--- src/rtl/frame_bank_arbiter_if.sv ---
// Client-side bus of the frame bank arbiter: per-client request/grant plus tagged read return.
// req/grant: an access transfers in the cycle where req[i] && grant[i]; a client keeps req
// asserted with stable wr/addr/wdata until granted, and rdata_valid[i] is a one-cycle pulse.
interface frame_bank_arbiter_if #(
  parameter int NUM_CLIENTS = 4,
  parameter int ADDR_W      = 19,
  parameter int DATA_W      = 36
);
  logic [NUM_CLIENTS-1:0]        req;
  logic [NUM_CLIENTS-1:0]        wr;
  logic [NUM_CLIENTS*ADDR_W-1:0] addr;
  logic [NUM_CLIENTS*DATA_W-1:0] wdata;
  logic [NUM_CLIENTS-1:0]        grant;
  logic [NUM_CLIENTS-1:0]        rdata_valid;
  logic [NUM_CLIENTS*DATA_W-1:0] rdata;

  modport master (
    output req, wr, addr, wdata,
    input  grant, rdata_valid, rdata
  );

  modport slave (
    input  req, wr, addr, wdata,
    output grant, rdata_valid, rdata
  );
endinterface

--- src/rtl/frame_bank_arbiter.sv ---
// Two-bank ZBT arbiter: rotating client->frame-buffer map, per-bank fixed/round-robin winner,
// registered SRAM command and tagged read-return pipelines that route data to the issuer.
module frame_bank_arbiter #(
  parameter int NUM_CLIENTS  = 4,
  parameter int ADDR_W       = 19,
  parameter int DATA_W       = 36,
  parameter int IMAGE_LENGTH = 76800,
  parameter int READ_LATENCY = 2,
  parameter int RR_MODE      = 0,
  parameter int BID_W        = $clog2(NUM_CLIENTS)
) (
  input  logic                         clock,
  input  logic                         reset,
  input  logic                         frame_flag,
  frame_bank_arbiter_if.slave          bus,
  output logic [ADDR_W-1:0]            mem0_addr,
  output logic [ADDR_W-1:0]            mem1_addr,
  output logic [DATA_W-1:0]            mem0_write,
  output logic [DATA_W-1:0]            mem1_write,
  output logic                         mem0_wr,
  output logic                         mem1_wr,
  output logic                         mem0_en,
  output logic                         mem1_en,
  input  logic [DATA_W-1:0]            mem0_read,
  input  logic [DATA_W-1:0]            mem1_read,
  output logic [NUM_CLIENTS*BID_W-1:0] buf_map
);

  localparam int TAG_D = READ_LATENCY + 1;

  logic [BID_W-1:0]              buf_id   [NUM_CLIENTS];
  logic [BID_W-1:0]              rr_ptr   [2];
  logic [1:0]                    win_vld;
  logic [BID_W-1:0]              win_idx  [2];
  logic [NUM_CLIENTS-1:0]        grant_raw;
  logic [ADDR_W-1:0]             sel_addr [2];
  logic [DATA_W-1:0]             sel_data [2];
  logic [1:0]                    sel_wr;
  logic [ADDR_W-1:0]             cmd_addr [2];
  logic [DATA_W-1:0]             cmd_data [2];
  logic [1:0]                    cmd_wr;
  logic [1:0]                    cmd_en;
  logic [TAG_D-1:0]              tag_vld  [2];
  logic [BID_W-1:0]              tag_cid  [2][TAG_D];
  logic [DATA_W-1:0]             mem_rd   [2];
  logic [NUM_CLIENTS-1:0]        rvalid_q;
  logic [NUM_CLIENTS*DATA_W-1:0] rdata_q;

  // Buffer id upper bits select the frame slot inside the bank; overflow wraps at ADDR_W.
  function automatic logic [ADDR_W-1:0] phys_addr(input logic [BID_W-1:0] id,
                                                  input logic [ADDR_W-1:0] off);
    logic [31:0] loc;
    loc = 32'(id >> 1);
    return ADDR_W'(loc * 32'(IMAGE_LENGTH) + 32'(off));
  endfunction

  always_comb begin : arb
    int idx;
    idx     = 0;
    win_vld = '0;
    for (int b = 0; b < 2; b++) begin
      win_idx[b] = '0;
      for (int k = 0; k < NUM_CLIENTS; k++) begin
        idx = ((RR_MODE != 0 ? int'(rr_ptr[b]) : 0) + k) % NUM_CLIENTS;
        if (!win_vld[b] && bus.req[idx] && (buf_id[idx][0] == 1'(b))) begin
          win_vld[b] = 1'b1;
          win_idx[b] = BID_W'(idx);
        end
      end
    end
  end

  always_comb begin
    grant_raw = '0;
    sel_wr    = '0;
    for (int b = 0; b < 2; b++) begin
      sel_addr[b] = phys_addr(buf_id[win_idx[b]],
                              bus.addr[int'(win_idx[b])*ADDR_W +: ADDR_W]);
      sel_data[b] = bus.wdata[int'(win_idx[b])*DATA_W +: DATA_W];
      sel_wr[b]   = bus.wr[win_idx[b]];
      if (win_vld[b]) grant_raw[win_idx[b]] = 1'b1;
    end
  end

  assign bus.grant = grant_raw & {NUM_CLIENTS{reset}};

  always_ff @(posedge clock or negedge reset) begin
    if (!reset) begin
      for (int b = 0; b < 2; b++) begin
        cmd_addr[b] <= '0;
        cmd_data[b] <= '0;
      end
      cmd_wr <= '0;
      cmd_en <= '0;
    end else begin
      for (int b = 0; b < 2; b++) begin
        cmd_en[b]   <= win_vld[b];
        cmd_wr[b]   <= win_vld[b] & sel_wr[b];
        cmd_addr[b] <= win_vld[b] ? sel_addr[b] : '0;
        cmd_data[b] <= win_vld[b] ? sel_data[b] : '0;
      end
    end
  end

  // Map rotation takes effect next cycle; rr_ptr is only consulted in round-robin mode.
  always_ff @(posedge clock or negedge reset) begin
    if (!reset) begin
      for (int i = 0; i < NUM_CLIENTS; i++) buf_id[i] <= BID_W'(i);
      for (int b = 0; b < 2; b++) rr_ptr[b] <= '0;
    end else begin
      if (frame_flag) begin
        for (int i = 0; i < NUM_CLIENTS; i++) buf_id[i] <= buf_id[(i + 1) % NUM_CLIENTS];
      end
      for (int b = 0; b < 2; b++) begin
        if (win_vld[b]) rr_ptr[b] <= BID_W'((int'(win_idx[b]) + 1) % NUM_CLIENTS);
      end
    end
  end

  // Tags carry the client index so reads in flight across a rotation still reach their issuer.
  always_ff @(posedge clock or negedge reset) begin
    if (!reset) begin
      for (int b = 0; b < 2; b++) begin
        tag_vld[b] <= '0;
        for (int k = 0; k < TAG_D; k++) tag_cid[b][k] <= '0;
      end
    end else begin
      for (int b = 0; b < 2; b++) begin
        for (int k = TAG_D - 1; k >= 1; k--) begin
          tag_vld[b][k] <= tag_vld[b][k-1];
          tag_cid[b][k] <= tag_cid[b][k-1];
        end
        tag_vld[b][0] <= win_vld[b] & ~sel_wr[b];
        tag_cid[b][0] <= win_idx[b];
      end
    end
  end

  always_ff @(posedge clock or negedge reset) begin
    if (!reset) begin
      rvalid_q <= '0;
      rdata_q  <= '0;
    end else begin
      rvalid_q <= '0;
      for (int b = 0; b < 2; b++) begin
        if (tag_vld[b][TAG_D-1]) begin
          rvalid_q[tag_cid[b][TAG_D-1]] <= 1'b1;
          rdata_q[int'(tag_cid[b][TAG_D-1])*DATA_W +: DATA_W] <= mem_rd[b];
        end
      end
    end
  end

  always_comb begin
    buf_map = '0;
    for (int i = 0; i < NUM_CLIENTS; i++) buf_map[i*BID_W +: BID_W] = buf_id[i];
  end

  assign mem_rd[0]       = mem0_read;
  assign mem_rd[1]       = mem1_read;
  assign bus.rdata_valid = rvalid_q;
  assign bus.rdata       = rdata_q;
  assign mem0_addr       = cmd_addr[0];
  assign mem1_addr       = cmd_addr[1];
  assign mem0_write      = cmd_data[0];
  assign mem1_write      = cmd_data[1];
  assign mem0_wr         = cmd_wr[0];
  assign mem1_wr         = cmd_wr[1];
  assign mem0_en         = cmd_en[0];
  assign mem1_en         = cmd_en[1];

endmodule
--- src/flat_wrapper.sv ---
// flat-port wrapper written by rule: the top's interface ports become plain ports
module frame_bank_arbiter_flat 
#(
  parameter int NUM_CLIENTS  = 4,
  parameter int ADDR_W       = 19,
  parameter int DATA_W       = 36,
  parameter int IMAGE_LENGTH = 76800,
  parameter int READ_LATENCY = 2,
  parameter int RR_MODE      = 0,
  parameter int BID_W        = $clog2(NUM_CLIENTS)
)
  (clock, reset, frame_flag, mem0_addr, mem1_addr, mem0_write, mem1_write, mem0_wr, mem1_wr, mem0_en, mem1_en, mem0_read, mem1_read, buf_map, bus_req, bus_wr, bus_addr, bus_wdata, bus_grant, bus_rdata_valid, bus_rdata);
  frame_bank_arbiter_if #(.NUM_CLIENTS(NUM_CLIENTS), .ADDR_W(ADDR_W), .DATA_W(DATA_W)) bus_i ();
  input  logic clock;
  input  logic reset;
  input  logic frame_flag;
  output logic [ADDR_W-1:0] mem0_addr;
  output logic [ADDR_W-1:0] mem1_addr;
  output logic [DATA_W-1:0] mem0_write;
  output logic [DATA_W-1:0] mem1_write;
  output logic mem0_wr;
  output logic mem1_wr;
  output logic mem0_en;
  output logic mem1_en;
  input  logic [DATA_W-1:0] mem0_read;
  input  logic [DATA_W-1:0] mem1_read;
  output logic [NUM_CLIENTS*BID_W-1:0] buf_map;
  input wire logic [$bits(bus_i.req)-1:0] bus_req;
  input wire logic [$bits(bus_i.wr)-1:0] bus_wr;
  input wire logic [$bits(bus_i.addr)-1:0] bus_addr;
  input wire logic [$bits(bus_i.wdata)-1:0] bus_wdata;
  output wire logic [$bits(bus_i.grant)-1:0] bus_grant;
  output wire logic [$bits(bus_i.rdata_valid)-1:0] bus_rdata_valid;
  output wire logic [$bits(bus_i.rdata)-1:0] bus_rdata;
  assign bus_i.req = bus_req;
  assign bus_i.wr = bus_wr;
  assign bus_i.addr = bus_addr;
  assign bus_i.wdata = bus_wdata;
  assign bus_grant = bus_i.grant;
  assign bus_rdata_valid = bus_i.rdata_valid;
  assign bus_rdata = bus_i.rdata;
  frame_bank_arbiter #(.NUM_CLIENTS(NUM_CLIENTS), .ADDR_W(ADDR_W), .DATA_W(DATA_W), .IMAGE_LENGTH(IMAGE_LENGTH), .READ_LATENCY(READ_LATENCY), .RR_MODE(RR_MODE), .BID_W(BID_W)) u_core (.clock(clock), .reset(reset), .frame_flag(frame_flag), .bus(bus_i), .mem0_addr(mem0_addr), .mem1_addr(mem1_addr), .mem0_write(mem0_write), .mem1_write(mem1_write), .mem0_wr(mem0_wr), .mem1_wr(mem1_wr), .mem0_en(mem0_en), .mem1_en(mem1_en), .mem0_read(mem0_read), .mem1_read(mem1_read), .buf_map(buf_map));
endmodule
--- config.mk ---
export PLATFORM = ihp-sg13g2
export DESIGN_NAME = frame_bank_arbiter_flat
export DESIGN_NICKNAME = d
export VERILOG_FILES = /design/src/rtl/frame_bank_arbiter_if.sv /design/src/rtl/frame_bank_arbiter.sv /design/src/flat_wrapper.sv
export SDC_FILE = /design/constraint.sdc
export NUM_CORES = 1
export LEC_CHECK = 0
export ABC_CLOCK_PERIOD_IN_PS = 1800
export BUFFER_PORTS_ARGS = -buffer_cell sg13g2_buf_1
export CAP_MARGIN = 20
export CORE_MARGIN = 25
export CORE_UTILIZATION = 25
export DETAILED_ROUTE_END_ITERATION = 12
export PLACE_DENSITY = 0.5
export RECOVER_POWER = 25
export SLEW_MARGIN = 40
export SYNTH_ARGS = -nofsm -noshare
export SYNTH_HDL_FRONTEND = slang
export SYNTH_SLANG_ARGS = --single-unit
--- constraint.sdc ---
create_clock -name clock -period 1.8 [get_ports clock]
set_input_delay 0.27 -clock clock [delete_from_list [all_inputs] [get_ports clock]]
set_output_delay 0.27 -clock clock [all_outputs]
set_load 0.02 [all_outputs]
--- ihp-sg13g2_excerpts/config.mk ---
# From ihp-sg13g2/config.mk (excerpt)
# The design's config.mk overrides what is set with ?=.
export DONT_USE_CELLS += \
sg13g2_lgcp_1 \
sg13g2_sighold \
sg13g2_slgcp_1 \
sg13g2_dfrbp_2
export IO_PLACER_V ?= Metal2
export IO_PLACER_H ?= Metal3
export CORE_MARGIN ?= 17.5
export PLACE_DENSITY ?= 0.65
export MIN_ROUTING_LAYER    ?= Metal2
export MAX_ROUTING_LAYER    ?= Metal5
--- ihp-sg13g2_excerpts/tech.lef ---
# From ihp-sg13g2/lef/sg13g2_tech.lef (excerpt)
LAYER Metal1
  TYPE ROUTING ;
  DIRECTION HORIZONTAL ;
  PITCH 0.42 ;
  WIDTH 0.16 ;
END Metal1
LAYER Metal2
  TYPE ROUTING ;
  DIRECTION VERTICAL ;
  PITCH 0.48 ;
  WIDTH 0.20 ;
END Metal2
LAYER Metal3
  TYPE ROUTING ;
  DIRECTION HORIZONTAL ;
  PITCH 0.42 ;
  WIDTH 0.20 ;
END Metal3
LAYER Metal4
  TYPE ROUTING ;
  DIRECTION VERTICAL ;
  PITCH 0.48 ;
  WIDTH 0.20 ;
END Metal4
LAYER Metal5
  TYPE ROUTING ;
  DIRECTION HORIZONTAL ;
  PITCH 0.42 ;
  WIDTH 0.20 ;
END Metal5
# From ihp-sg13g2/lef/sg13g2_stdcell.lef (excerpt)
SITE CoreSite
  CLASS CORE ;
  SIZE 0.48 BY 3.78 ;
END CoreSite
--- ihp-sg13g2_excerpts/setRC.tcl ---
# From ihp-sg13g2/setRC.tcl (excerpt)
# kohm/um and pF/um, for estimates until the routed wires are extracted.
set_layer_rc -layer Metal2 -resistance 2.53519E-03 -capacitance 1.69121E-04
set_layer_rc -layer Metal3 -resistance 1.54329E-03 -capacitance 1.82832E-04
set_layer_rc -layer Metal4 -resistance 6.31424E-04 -capacitance 1.66454E-04
set_layer_rc -layer Metal5 -resistance 6.84051E-04 -capacitance 8.57431E-05
set_wire_rc -signal -resistance 2.07259E-03 -capacitance 1.73072E-04
set_wire_rc -clock -resistance 2.48603E-03 -capacitance 1.44812E-04
--- ihp-sg13g2_excerpts/cells.lib ---
/* Parts of the Liberty data used for synthesis and timing (excerpt, values as in the source). It
   holds, for a selection of cell families, the type with the most instances after synthesis of the
   first run. It also covers part of the worst setup path after synthesis of the first run. Some of
   that path's arcs have their delay table, with only the index points near the path's slews and
   loads. Where several tables fit an arc's edges, the slowest sets its delay; tables that set no
   delay on this path are left out. The other tables are samples, cut to their first index points.
   Other cells, attributes and tables are omitted. */
/* ihp-sg13g2/lib/sg13g2_stdcell_typ_1p20V_25C.lib */
library (sg13g2_stdcell_typ_1p20V_25C) {
  delay_model : table_lookup;
  capacitive_load_unit (1,pf);
  leakage_power_unit : "1pW";
  time_unit : "1ns";
  voltage_unit : "1V";
  input_threshold_pct_fall : 50;
  input_threshold_pct_rise : 50;
  nom_temperature : 25;
  nom_voltage : 1.2;
  output_threshold_pct_fall : 50;
  output_threshold_pct_rise : 50;
  slew_lower_threshold_pct_fall : 20;
  slew_lower_threshold_pct_rise : 20;
  slew_upper_threshold_pct_fall : 80;
  slew_upper_threshold_pct_rise : 80;
  operating_conditions (sg13g2_stdcell_typ_1p20V_25C) {
    process : 1;
    temperature : 25;
    voltage : 1.2;
  }
  lu_table_template (TIMING_DELAY_7x7ds1) {
    variable_1 : input_net_transition;
    variable_2 : total_output_net_capacitance;
  }
  power_lut_template (passive_POWER_7x1ds1) {
    variable_1 : input_transition_time;
  }
  cell (sg13g2_a21o_1) {
    area : 12.7008;
    pin (X) {
      direction : "output";
      function : "((A1*A2)+B1)";
      timing () {
        related_pin : "B1";
        timing_sense : positive_unate;
        timing_type : combinational;
        when : "(A1 * !A2)";
        cell_fall (TIMING_DELAY_7x7ds1) {
          index_1 ("0.0186, 0.0966");
          index_2 ("0.001, 0.0234");
          values ( \
            "0.0901402, 0.154753", \
            "0.12255, 0.187535" \
          );
        }
      }
    }
    pin (A1) {
      direction : "input";
      capacitance : 0.00271758;
    }
    pin (A2) {
      direction : "input";
      capacitance : 0.00280734;
    }
    pin (B1) {
      direction : "input";
      capacitance : 0.00263163;
    }
  }
  cell (sg13g2_a21oi_1) {
    area : 9.072;
    cell_leakage_power : 114.477;
    pin (Y) {
      direction : "output";
      function : "!((A1*A2)+B1)";
    }
    pin (A1) {
      direction : "input";
      capacitance : 0.00301392;
    }
    pin (A2) {
      direction : "input";
      capacitance : 0.00304949;
    }
    pin (B1) {
      direction : "input";
      capacitance : 0.00287829;
    }
  }
  cell (sg13g2_buf_4) {
    area : 14.5152;
    pin (X) {
      direction : "output";
      function : "A";
      timing () {
        related_pin : "A";
        timing_sense : positive_unate;
        timing_type : combinational;
        cell_fall (TIMING_DELAY_7x7ds1) {
          index_1 ("0.0186, 0.0966");
          index_2 ("0.001, 0.0936, 0.156");
          values ( \
            "0.0624446, 0.126646, 0.162059", \
            "0.0998451, 0.165055, 0.200625" \
          );
        }
      }
    }
    pin (A) {
      direction : "input";
      capacitance : 0.00370215;
    }
  }
  cell (sg13g2_dfrbpq_1) {
    area : 48.9888;
    cell_leakage_power : 510.516;
    pin (Q) {
      direction : "output";
      function : "IQ";
    }
    pin (CLK) {
      direction : "input";
      capacitance : 0.00276968;
      internal_power () {
        rise_power (passive_POWER_7x1ds1) {
          index_1 ("0.0186, 0.0966");
          values ( \
            "0.0110468, 0.0106605" \
          );
        }
      }
    }
    pin (D) {
      direction : "input";
      capacitance : 0.00141962;
    }
    pin (RESET_B) {
      direction : "input";
      capacitance : 0.00508666;
    }
    ff (IQ,IQN) {
      clear : "RESET_B'";
      clocked_on : "CLK";
      next_state : "D";
    }
  }
  cell (sg13g2_mux2_1) {
    area : 18.144;
    pin (X) {
      direction : "output";
      function : "(!S*A0)+(S*A1)";
      timing () {
        related_pin : "S";
        timing_sense : negative_unate;
        timing_type : combinational;
        when : "(A0 * !A1)";
        cell_fall (TIMING_DELAY_7x7ds1) {
          index_1 ("0.0966, 0.174, 0.3294");
          index_2 ("0.001, 0.0234, 0.039");
          values ( \
            "0.171992, 0.237997, 0.274246", \
            "0.193266, 0.259153, 0.295551", \
            "0.223782, 0.289763, 0.326061" \
          );
        }
      }
    }
    pin (A0) {
      direction : "input";
      capacitance : 0.00278055;
    }
    pin (A1) {
      direction : "input";
      capacitance : 0.00288461;
    }
    pin (S) {
      direction : "input";
      capacitance : 0.00505031;
    }
  }
  cell (sg13g2_nand2_1) {
    area : 7.2576;
    cell_leakage_power : 81.2456;
    pin (Y) {
      direction : "output";
      function : "!(A*B)";
    }
    pin (A) {
      direction : "input";
      capacitance : 0.00288593;
    }
    pin (B) {
      direction : "input";
      capacitance : 0.00297812;
    }
  }
  cell (sg13g2_nor2b_2) {
    area : 12.7008;
    pin (Y) {
      direction : "output";
      function : "!(A+!B_N)";
      timing () {
        related_pin : "B_N";
        timing_sense : positive_unate;
        timing_type : combinational;
        cell_fall (TIMING_DELAY_7x7ds1) {
          index_1 ("0.0186, 0.0966, 0.174");
          index_2 ("0.001, 0.0468, 0.078");
          values ( \
            "0.0700496, 0.129777, 0.165906", \
            "0.10684, 0.167617, 0.203814", \
            "0.131482, 0.193655, 0.229943" \
          );
        }
      }
    }
    pin (A) {
      direction : "input";
      capacitance : 0.00567165;
    }
    pin (B_N) {
      direction : "input";
      capacitance : 0.00268047;
    }
  }
}
# The excerpt's cells in the synthesized netlist of the first run
# synth_cell_usage
lib_cell	count	total_area_um2
dfrbpq_1	288	14108.8
a21oi_1	280	2540.2
nand2_1	192	1393.5
a21o_1	64	812.9
mux2_1	62	1124.9
buf_4	14	203.2
nor2b_2	1	12.7
types not in the excerpt (25)	775	7262.9
total	1676	27458.9

# Cell delays on the worst setup path before layout of the first run
# Ideal clock, no wire load.
# synth_path_start
kind	input port to flip-flop
port_arrival_ns	0.2700
# synth_arcs
lib_cell	arc	edge_in_out	in_slew_ns	fanout	output_load_pF	cell_delay_ns
buf_8	A to X	fall to fall	0.0000	9	0.0257	0.0628
nor2b_2	B_N to Y	fall to fall	0.0246	1	0.0084	0.0826
buf_8	A to X	fall to fall	0.0310	7	0.0245	0.0772
a21oi_2	A2 to Y	fall to rise	0.0252	8	0.0244	0.1224
a221oi_1	A2 to Y	rise to fall	0.1275	1	0.0026	0.1054
a21o_1	B1 to X	fall to fall	0.0745	1	0.0036	0.1207
buf_4	A to X	fall to fall	0.0298	5	0.0172	0.0790
a21o_1	A2 to X	fall to fall	0.0285	1	0.0036	0.1119
buf_4	A to X	fall to fall	0.0295	6	0.0175	0.0792
a221oi_1	A1 to Y	fall to rise	0.0288	1	0.0051	0.1472
mux2_1	S to X	rise to fall	0.1346	1	0.0014	0.1837
# synth_capture
arrival_time_ns	1.4422
t_required_ns	1.6782
setup_slack_ns	0.2360

==> results of run 1 <==
-- stage by stage --
stage | hold WS (ps) | total power [mW] | worst slack, ps | setup TNS, ps
2_1_floorplan | 184 | 16.7 | 236 | 0
3_3_place_gp | 186 | 20.2 | -20.5 | -53.4
3_5_place_dp | 184 | 20.2 | -53.3 | -137
4_1_cts | 129 | 26.3 | 20.9 | 0
5_1_grt | 149 | 27.3 | 0.0627 | 0
6_report | 192 | 26.1 | 143 | 0
-- per-layer routing --
| layer | GRT usage (%) | vias up | routed length [um] |
|---|---|---|---|
| Metal1 | - | 7650 | - |
| Metal3 | 16.5 | 318 | 53000 |
| Metal2 | 18.7 | 7367 | 45900 |
| Metal4 | 0.128 | 8 | 2140 |
| Metal5 | 0 | - | 60 |
-- where the power goes --
| group | switching [mW] | internal (mW) |
|---|---|---|
| Clock | 2.07 | 3.96 |
| Combinational | 4.62 | 2.70 |
| Sequential | 0.891 | 11.9 |
| Total | 7.58 | 18.5 |
-- placed cells by master, fill, tap and decap left out, drive strengths merged --
| cell type | count |
|---|---|
| nand3 | 17 |
| and2 | 89 |
| or2 | 5 |
| dfrbpq | 288 |
| a21o | 64 |
| inv | 21 |
| nor2b | 80 |
| nand3b | 10 |
| buf | 919 |
| nor2 | 102 |
| o21ai | 150 |
| nand2b | 17 |
| and3 | 7 |
| or3 | 1 |
| mux2 | 62 |
| a22oi | 53 |
| xnor2 | 5 |
| nand2 | 197 |
| a21oi | 281 |
| or4 | 1 |
| nor4 | 1 |
| xor2 | 3 |
| a221oi | 70 |
-- final timing paths --
path	startpoint	endpoint	slack, ps
setup / recovery	u_core.buf_map[2]	u_core.mem1_addr[18]	140
hold / removal	u_core.tag_cid[2]	u_core.tag_cid[0]	190
setup reg to reg	u_core.buf_map[2]	u_core.mem1_addr[18]	140
hold reg to reg	u_core.tag_cid[2]	u_core.tag_cid[0]	190
max in group asynchronous	reset	u_core.bus.rdata[125]	610
min in group asynchronous	reset	u_core.buf_map[0]	240
-- critical path, cell delays in order, from the launching register on --
cell and delay, ps:
dfrbpq_1 230, nand2b_1 140, buf_1 150, nand2_2 130
buf_1 120, a221oi_1 170, a21o_1 200, nand2b_1 80
a221oi_1 130, mux2_1 200
-- sequential cells by signal, indices dropped and copies added (netlist names) --
register / count
u_core.mem0_write: 36
u_core.tag_vld: 6
u_core.tag_cid: 12
u_core.buf_map: 8
u_core.mem1_addr: 19
u_core.bus.rdata_valid: 4
u_core.cmd_en: 2
u_core.bus.rdata: 144
u_core.cmd_wr: 2
u_core.mem1_write: 36
u_core.mem0_addr: 19
-- cells by family (layout without fill, tap and decap cells) --
kind of cell	Yosys count	after routing	synth area share [%]
AO/OA/AOI/OAI	618	618	23.0
AND/OR/NAND/NOR	527	527	15.8
flip-flops	288	288	51.4
buffers and inverters	173	940	5.28
multiplexers	62	62	4.10
XOR/XNOR	8	8	0.423
-- synth_stat cells --
| cell | count |
|---|---|
| inv_4 | 1 |
| xnor2_1 | 5 |
| a221oi_1 | 70 |
| a21oi_1 | 280 |
| xor2_1 | 3 |
| nand2_2 | 5 |
| mux2_1 | 62 |
| and3_1 | 7 |
| buf_2 | 21 |
| or4_1 | 1 |
| a21o_1 | 64 |
| a21oi_2 | 1 |
| nand2b_1 | 17 |
| nand3b_1 | 10 |
| nand2_1 | 192 |
| nor2_2 | 2 |
| buf_4 | 14 |
| buf_1 | 112 |
| or3_1 | 1 |
| inv_2 | 3 |
| inv_1 | 17 |
| or2_1 | 5 |
| buf_8 | 5 |
| nand3_1 | 17 |
| nor2b_1 | 79 |
| a22oi_1 | 53 |
| o21ai_1 | 150 |
| nor2b_2 | 1 |
| nor2_1 | 100 |
| dfrbpq_1 | 288 |
| nor4_1 | 1 |
| and2_1 | 89 |
-- final cells by class --
type,instances,share of cell area [%]
Inverter,21,0.357
Timing Repair Buffer,870,19.1
Multi-Input combinational cell,1215,34.0
Clock buffer,49,6.34
Sequential cell,288,40.2
-- what timing repair did --
action	CTS	global route
resized for setup	1	7
pin swaps	0	2
setup endpoints to repair	1	9
hold buffers	0	0
==> flow_metrics.py, run 1 <==
metrics = {
    "logic_synthesis": {
        "synth_top_area_share_pct": 51.4,
        "avgSynthCellArea_um2": 16.4,
        "syn_area_um2": 27500,
        "ys_seq_area_share_pct": 51.4,
        "synth_cell_types": 32,
        "synth-seq-cells": 288,
        "syn_nets": 1979,
        "netlist_top_cells_area": "dfrbpq_1 51%, a21oi_1 9.3%, nand2_1 5.1%",
        "yosys.area.top_type": "dfrbpq_1",
        "netlist_instances": 1676,
        "ys.warnings.count": 1,
    },
    "timing": {
        "drv_fanout": 0,
        "setup_viol": 0,
        "max_freq_ghz": 0.603,
        "slew_headroom_pct": 80.9,
        "tightest_slew_ps": 478,
        "period_needed_ps": 1660,
        "final_max_slew_viol_count": 0,
        "finalClockSkew_ps": 9.45,
        "hold_viol": 0,
        "finalCritPeriodShare_pct": 92.1,
        "rsz0062_at_grt": "no",
    },
    "final_layout": {
        "fin_util_pct": 32.2,
        "stdcell_area_um2": 35100,
        "layout.nets": 2744,
        "fill_cells": 7237,
        "fin_cells": 2443,
        "drive_gt1_share_pct": 4.87,
        "multi_input_area_um2": 11900,
        "area_growth_pct": 27.7,
        "num_antenna_cells": 0,
        "seq_area_um2": 14100,
    },
    "grt": {
        "grt_pass1_wl_um": 140000,
        "overflow": 0,
        "grt_antenna_before_repair": 0,
        "grt_max_degree": 9,
        "grt_pass1_vias": 16200,
        "grt_usage_pct": 8.78,
    },
    "place": {
        "hpwlAfterDp_um": 86200,
        "dpl_cell_area_um2": 32800,
        "dp.cells": 2394,
        "gp_congestion": 0.660,
        "port_buffers": 576,
    },
    "die": {
        "chipWidth_um": 381,
        "core_area_um2": 109000,
        "start_util_pct": 25.2,
        "ioPinCount": 577,
        "die_h_um": 381,
        "tap_cells": 0,
        "rows": 87,
        "die_area_um2": 145000,
    },
    "worst_setup_path": {
        "ff2ff_path_depth": 9,
        "required_ps": 1960,
        "crit_arrival_ps": 1810,
        "cp-end-kind": "register",
        "worstSetupPathType": "reg2reg",
        "start_kind": "register",
        "worstPathMaxFanout": 7,
    },
    "status": {
        "outcome": "finished clean",
    },
    "clock_tree": {
        "clock-root-buffer": "buf_16",
        "cts_sinks": 288,
        "path_clk_slew_ps": 20,
        "postCtsSetupRepairBufs": 0,
        "ctsLongestPathBuffers": 3,
        "cts_buffers": 45,
        "cts_tree": "built",
        "htreeDepth": 3,
        "clkLatencyLatePin_ps": 280,
    },
    "power_and_ir_drop": {
        "leakagePower_nw": 4790,
        "ir_drop_mv": 8.70,
        "p_per_area_nw_per_um2": 744,
    },
    "hold_path": {
        "holdPathStages": 0,
        "holdCritPathClass": "reg2reg",
    },
    "detailed_routing": {
        "drtIter0Drc": 852,
        "firstDrtPassIters": 4,
        "drt-total-wl_um": 101000,
        "drt-wirelength-per-cell_um": 41.4,
        "ant_nets": 0,
        "vias": 15300,
        "drc_errors": 0,
        "vias_per_cell": 6.28,
    },
    "flow_run": {
        "drv_cap": 0,
    },
}
Power figures use the tool's default switching activity.
==> inputs of run 2 (changes only) <==
--- a/config.mk
+++ b/config.mk
@@ -6,12 +6,12 @@
 export NUM_CORES = 1
 export LEC_CHECK = 0
 export ABC_CLOCK_PERIOD_IN_PS = 1800
-export BUFFER_PORTS_ARGS = -buffer_cell sg13g2_buf_1
 export CAP_MARGIN = 20
 export CORE_MARGIN = 25
 export CORE_UTILIZATION = 25
 export DETAILED_ROUTE_END_ITERATION = 12
-export PLACE_DENSITY = 0.5
+export DONT_BUFFER_PORTS = 1
+export PLACE_DENSITY = 0.44
 export RECOVER_POWER = 25
 export SLEW_MARGIN = 40
 export SYNTH_ARGS = -nofsm -noshare
==> flow_metrics.py, run 2 (synthesized netlist as in run 1, its figures left out) <==
metrics = {
    "clock_tree": {
        "cts_tree": "built",
        "cts_sinks": 288,
        "ctsLongestPathBuffers": 3,
        "htreeDepth": 3,
        "cts_buffers": 45,
        "clkLatencyLatePin_ps": 280,
        "path_clk_slew_ps": 30,
        "clock-root-buffer": "buf_16",
        "hold_buffers": 0,
    },
    "worst_setup_path": {
        "r2r_end": "u_core.mem0_addr[15]",
        "worstSetupPathType": "reg2out",
        "crit_arrival_ps": 1420,
        "r2r_slack_ps": 150,
        "required_ps": 1530,
        "reg2reg_from": "u_core.buf_map[6]",
        "worstPathMaxFanout": 8,
        "cp-end-kind": "output port",
        "ff2ff_path_depth": 9,
        "crit_start": "u_core.buf_map[2]",
        "endpoint": "bus_grant[3]",
        "start_kind": "register",
    },
    "final_layout": {
        "num_antenna_cells": 0,
        "seq_area_um2": 14100,
        "drive_gt1_share_pct": 5.76,
        "multi_input_area_um2": 11900,
        "fin_cells": 1804,
        "final_cell_mix": "288 x dfrbpq_1, 280 x a21oi_1, 192 x nand2_1",
        "area_growth_pct": 10.4,
        "fill_cells": 7250,
        "layout.nets": 2105,
        "layout_commonest_cell": "dfrbpq_1",
        "largest_reg_flops": 144,
    },
    "detailed_routing": {
        "firstDrtPassIters": 5,
        "vias": 13200,
        "drt-total-wl_um": 95300,
        "drc_errors": 0,
        "drtIter0Drc": 885,
        "ant_nets": 0,
        "vias_per_cell": 7.33,
        "drt-wirelength-per-cell_um": 52.8,
    },
    "die": {
        "start_util_pct": 25.2,
        "die_h_um": 381,
        "core_area_um2": 109000,
        "die_area_um2": 145000,
        "tap_cells": 0,
        "chipWidth_um": 381,
        "ioPinCount": 577,
        "rows": 87,
    },
    "timing": {
        "drv_fanout": 1,
        "period_needed_ps": 1690,
        "max_freq_ghz": 0.593,
        "tightest_slew_ps": 719,
        "setup_tns_ps": 0,
        "final_max_slew_viol_count": 0,
        "rsz0062_at_grt": "yes",
        "finalClockSkew_ps": 9.20,
        "setup_viol": 0,
        "slew_headroom_pct": 71.3,
        "hold_viol": 0,
        "finalCritPeriodShare_pct": 93.7,
    },
    "place": {
        "hpwlAfterDp_um": 77300,
        "dp.cells": 1753,
        "port_buffers": 0,
        "gp_congestion": 0.681,
    },
    "power_and_ir_drop": {
        "combPwrFrac_pct": 16.1,
        "p_sw_mw": 7.09,
        "pwr-share-clk_pct": 24.6,
        "pwr-share-seq_pct": 59.4,
        "power_mw": 24.8,
        "ir_drop_mv": 6.61,
        "switching_share_pct": 28.6,
        "leakagePower_nw": 5070,
        "p_per_area_nw_per_um2": 817,
        "p_int_mw": 17.7,
    },
    "flow_run": {
        "drv_cap": 0,
    },
    "hold_path": {
        "hp-start": "frame_flag",
        "holdPathStages": 1,
        "holdCritPathClass": "in2reg",
    },
    "grt": {
        "overflow": 0,
        "grt_usage_pct": 8.24,
        "grt_pass1_wl_um": 128000,
        "grt_pass1_vias": 13500,
        "grt_antenna_before_repair": 1,
        "grt_max_degree": 293,
    },
    "status": {
        "outcome": "complete, but fails checks",
        "violations": "fanout limit",
    },
}
-- run 2: per-layer routing --
metal	vias to the layer above	routed length [um]	GRT usage, %	share of wire, %
Metal5	-	146	0.0377	0.15
Metal3	366	49300	15.2	52
Metal1	6381	-	-	-
Metal2	6460	43700	17.8	46
Metal4	10	2210	0.0959	2.3
-- run 2: final cells by class --
class | instances | share of cell area [%]
Timing Repair Buffer | 231 | 6.41
Sequential cell | 288 | 46.6
Inverter | 21 | 0.419
Multi-Input combinational cell | 1215 | 39.3
Clock buffer | 49 | 7.33
-- run 2: worst min path at each step --
stage | to
after floorplan | u_core.tag_cid[0]
after global placement | u_core.tag_cid[9]
after detailed placement | u_core.tag_cid[2]
after CTS | u_core.buf_map[5]
after global routing | u_core.buf_map[4]
final | u_core.buf_map[7]
-- run 2: stage by stage --
step / hold slack, ps / setup WS (ps) / utilization, % / instance area, um^2
global placement: 187 / 143 / 25.8 / 28000
global route: 13.7 / -2.78 / 27.9 / 30300
CTS: 12.8 / 17.6 / 27.8 / 30200
detailed placement: 191 / 59.5 / 25.8 / 28000
finish: 65.8 / 113 / 27.9 / 30300
floorplan: 184 / 236 / - / 27500
-- run 2: critical path: stages (launching register included) --
cell	delay (ps)
dfrbpq_1	230
and2_1	180
nor2_2	130
buf_2	210
nand3_1	110
o21ai_1	60
and3_1	210
-- run 2: what timing repair did --
item,in CTS,in global routing
pin swaps,0,1
resized for setup,2,5
setup endpoints to repair,2,79
setup buffers,0,1
-- run 2: power by group through the flow --
stage          Combinational, mW  Clock, mW  Sequential, mW
3_5_place_dp                3.83          0            14.9
5_1_grt                     4.44       6.41            15.0
2_1_floorplan               2.98          0            13.8
3_3_place_gp                3.77          0            14.9
6_report                    3.98       6.08            14.7
4_1_cts                     3.85       6.16            14.8
==> inputs of run 3 (changes only) <==
--- a/config.mk
+++ b/config.mk
@@ -11,6 +11,7 @@
 export CORE_UTILIZATION = 25
 export DETAILED_ROUTE_END_ITERATION = 12
 export DONT_BUFFER_PORTS = 1
+export HOLD_SLACK_MARGIN = 0.1
 export PLACE_DENSITY = 0.44
 export RECOVER_POWER = 25
 export SLEW_MARGIN = 40
==> flow_metrics.py, run 3 (synthesized netlist as in run 1, its figures left out) <==
metrics = {
    "place": {
        "port_buffers": 0,
        "pre_cts_ws_ps": 59.5,
        "hpwlAfterDp_um": 77300,
        "gp_congestion": 0.681,
    },
    "power_and_ir_drop": {
        "power_mw": 25.4,
        "pwr-share-seq_pct": 57.9,
        "switching_share_pct": 28.2,
        "p_int_mw": 18.2,
        "combPwrFrac_pct": 18.1,
        "pwr-share-clk_pct": 24.0,
        "ir_drop_mv": 7.91,
        "p_sw_mw": 7.16,
        "p_per_area_nw_per_um2": 764,
        "leakagePower_nw": 4940,
    },
    "die": {
        "die_h_um": 381,
        "tap_cells": 0,
        "die_area_um2": 145000,
        "ioPinCount": 577,
        "start_util_pct": 25.2,
        "rows": 87,
        "chipWidth_um": 381,
        "core_area_um2": 109000,
    },
    "final_layout": {
        "final_cell_mix": "288 x dfrbpq_1, 280 x a21oi_1, 192 x nand2_1",
        "drive_gt1_share_pct": 5.55,
        "layout_commonest_cell": "dfrbpq_1",
        "area_growth_pct": 21.0,
        "layout.nets": 2284,
        "largest_reg_flops": 144,
    },
    "worst_setup_path": {
        "slowest_delay_ps": 410,
        "r2r_end": "u_core.mem0_write[5]",
        "ff2ff_path_depth": 9,
        "start_kind": "register",
        "crit_arrival_ps": 1870,
        "cp-end-kind": "register",
        "worstSetupPathType": "reg2reg",
        "reg2reg_from": "u_core.buf_map[2]",
        "required_ps": 1950,
        "crit_chain": "and2_1, nor2_2, nand2_2, inv_4, buf_2, buf_1, a221oi_1, dlygate4sd3_1, a21oi_1",
        "r2r_slack_ps": 80,
        "worst_path_max_delay_cell": "dlygate4sd3_1",
        "worstPathMaxFanout": 8,
    },
    "clock_tree": {
        "ctsLongestPathBuffers": 3,
        "cts_buffers": 45,
        "cts_sinks": 288,
        "path_clk_slew_ps": 30,
        "htreeDepth": 3,
        "clock-root-buffer": "buf_16",
        "clkLatencyLatePin_ps": 280,
        "cts_tree": "built",
    },
    "detailed_routing": {
        "drt-total-wl_um": 98400,
        "drt-wirelength-per-cell_um": 49.6,
        "vias_per_cell": 7.08,
        "vias": 14100,
        "drtIter0Drc": 1018,
        "drc_errors": 0,
        "firstDrtPassIters": 4,
        "ant_nets": 0,
    },
    "timing": {
        "period_needed_ps": 1720,
        "finalClockSkew_ps": 7.75,
        "slew_headroom_pct": 83.3,
        "hold_viol": 0,
        "setup_ws_ps": 78.9,
        "tightest_slew_ps": 420,
        "drv_fanout": 0,
        "setup_viol": 0,
        "finalCritPeriodShare_pct": 95.6,
        "setup_tns_ps": 0,
        "max_freq_ghz": 0.581,
        "final_max_slew_viol_count": 0,
    },
    "grt": {
        "grt_antenna_before_repair": 1,
        "grt_pass1_wl_um": 133000,
        "grt_usage_pct": 8.51,
        "overflow": 0,
        "grt_max_degree": 293,
        "grt_pass1_vias": 14200,
    },
    "hold_path": {
        "holdCritPathClass": "in2async",
    },
    "flow_run": {
        "drv_cap": 0,
    },
    "status": {
        "outcome": "finished clean",
    },
}
## run 3: power by group through the flow
stage                     logic [mW]  clock network (mW)  registers [mW]
after floorplan                 2.98                   0            13.8
after detailed placement        3.83                   0            14.9
final                           4.61                6.08            14.7
after global routing            5.08                6.41            15.0
after CTS                       4.51                6.16            14.8
after global placement          3.77                   0            14.9
## run 3: area by class of cell
type | count | area (um^2)
Clock buffer | 49 | 2220
Multi-Input combinational cell | 1215 | 11900
Antenna cell | 2 | 10.9
Inverter | 21 | 127
Fill cell | 7128 | 75500
Timing Repair Buffer | 410 | 4830
Sequential cell | 288 | 14100
## run 3: repair_timing
action	4_1_cts	5_1_grt
hold buffers	175	3
pin swaps	0	1
setup endpoints to repair	2	24
setup buffers	0	1
hold endpoints to repair	211	2
resized for setup	2	12
## run 3: stage by stage
step | utilization (%) | hold WS (ps) | cell area, um^2 | std cells
final | 30.5 | 147 | 33200 | 1985
after floorplan | - | 184 | 27500 | 1676
after detailed placement | 25.8 | 191 | 28000 | 1753
after global routing | 30.5 | 101 | 33200 | 1983
after CTS | 30.4 | 100 | 33100 | 1977
after global placement | 25.8 | 187 | 28000 | 1753
## run 3: worst max path at each step
stage	cells after the start	startpoint	slack [ps]	endpoint
2_1_floorplan	11	bus_req[1]	240	u_core.mem1_addr[16]
3_3_place_gp	9	bus_req[0]	140	u_core.mem0_addr[18]
3_5_place_dp	7	bus_req[0]	60	u_core.mem0_addr[15]
4_1_cts	6	u_core.buf_map[2]	20	bus_grant[1]
5_1_grt	7	u_core.buf_map[0]	-3	u_core.mem0_addr[7]
6_report	9	u_core.buf_map[2]	80	u_core.mem0_write[5]
## run 3: critical path: cells and delay by family (launching register included)
family,cells,cell delay [ps]
AO/OA/AOI/OAI,2,160
buffers and inverters,4,800
flip-flops,1,230
AND/OR/NAND/NOR,3,400
## run 3: routing by layer
metal   up-vias  wire (um)  GRT usage (%)  part of all wire (%)
Metal5        -        211         0.0565                  0.21
Metal4       14       2230          0.154                   2.3
Metal3      402      50600           15.6                    51
Metal2     6908      45400           18.4                    46
Metal1     6736          -              -                     -
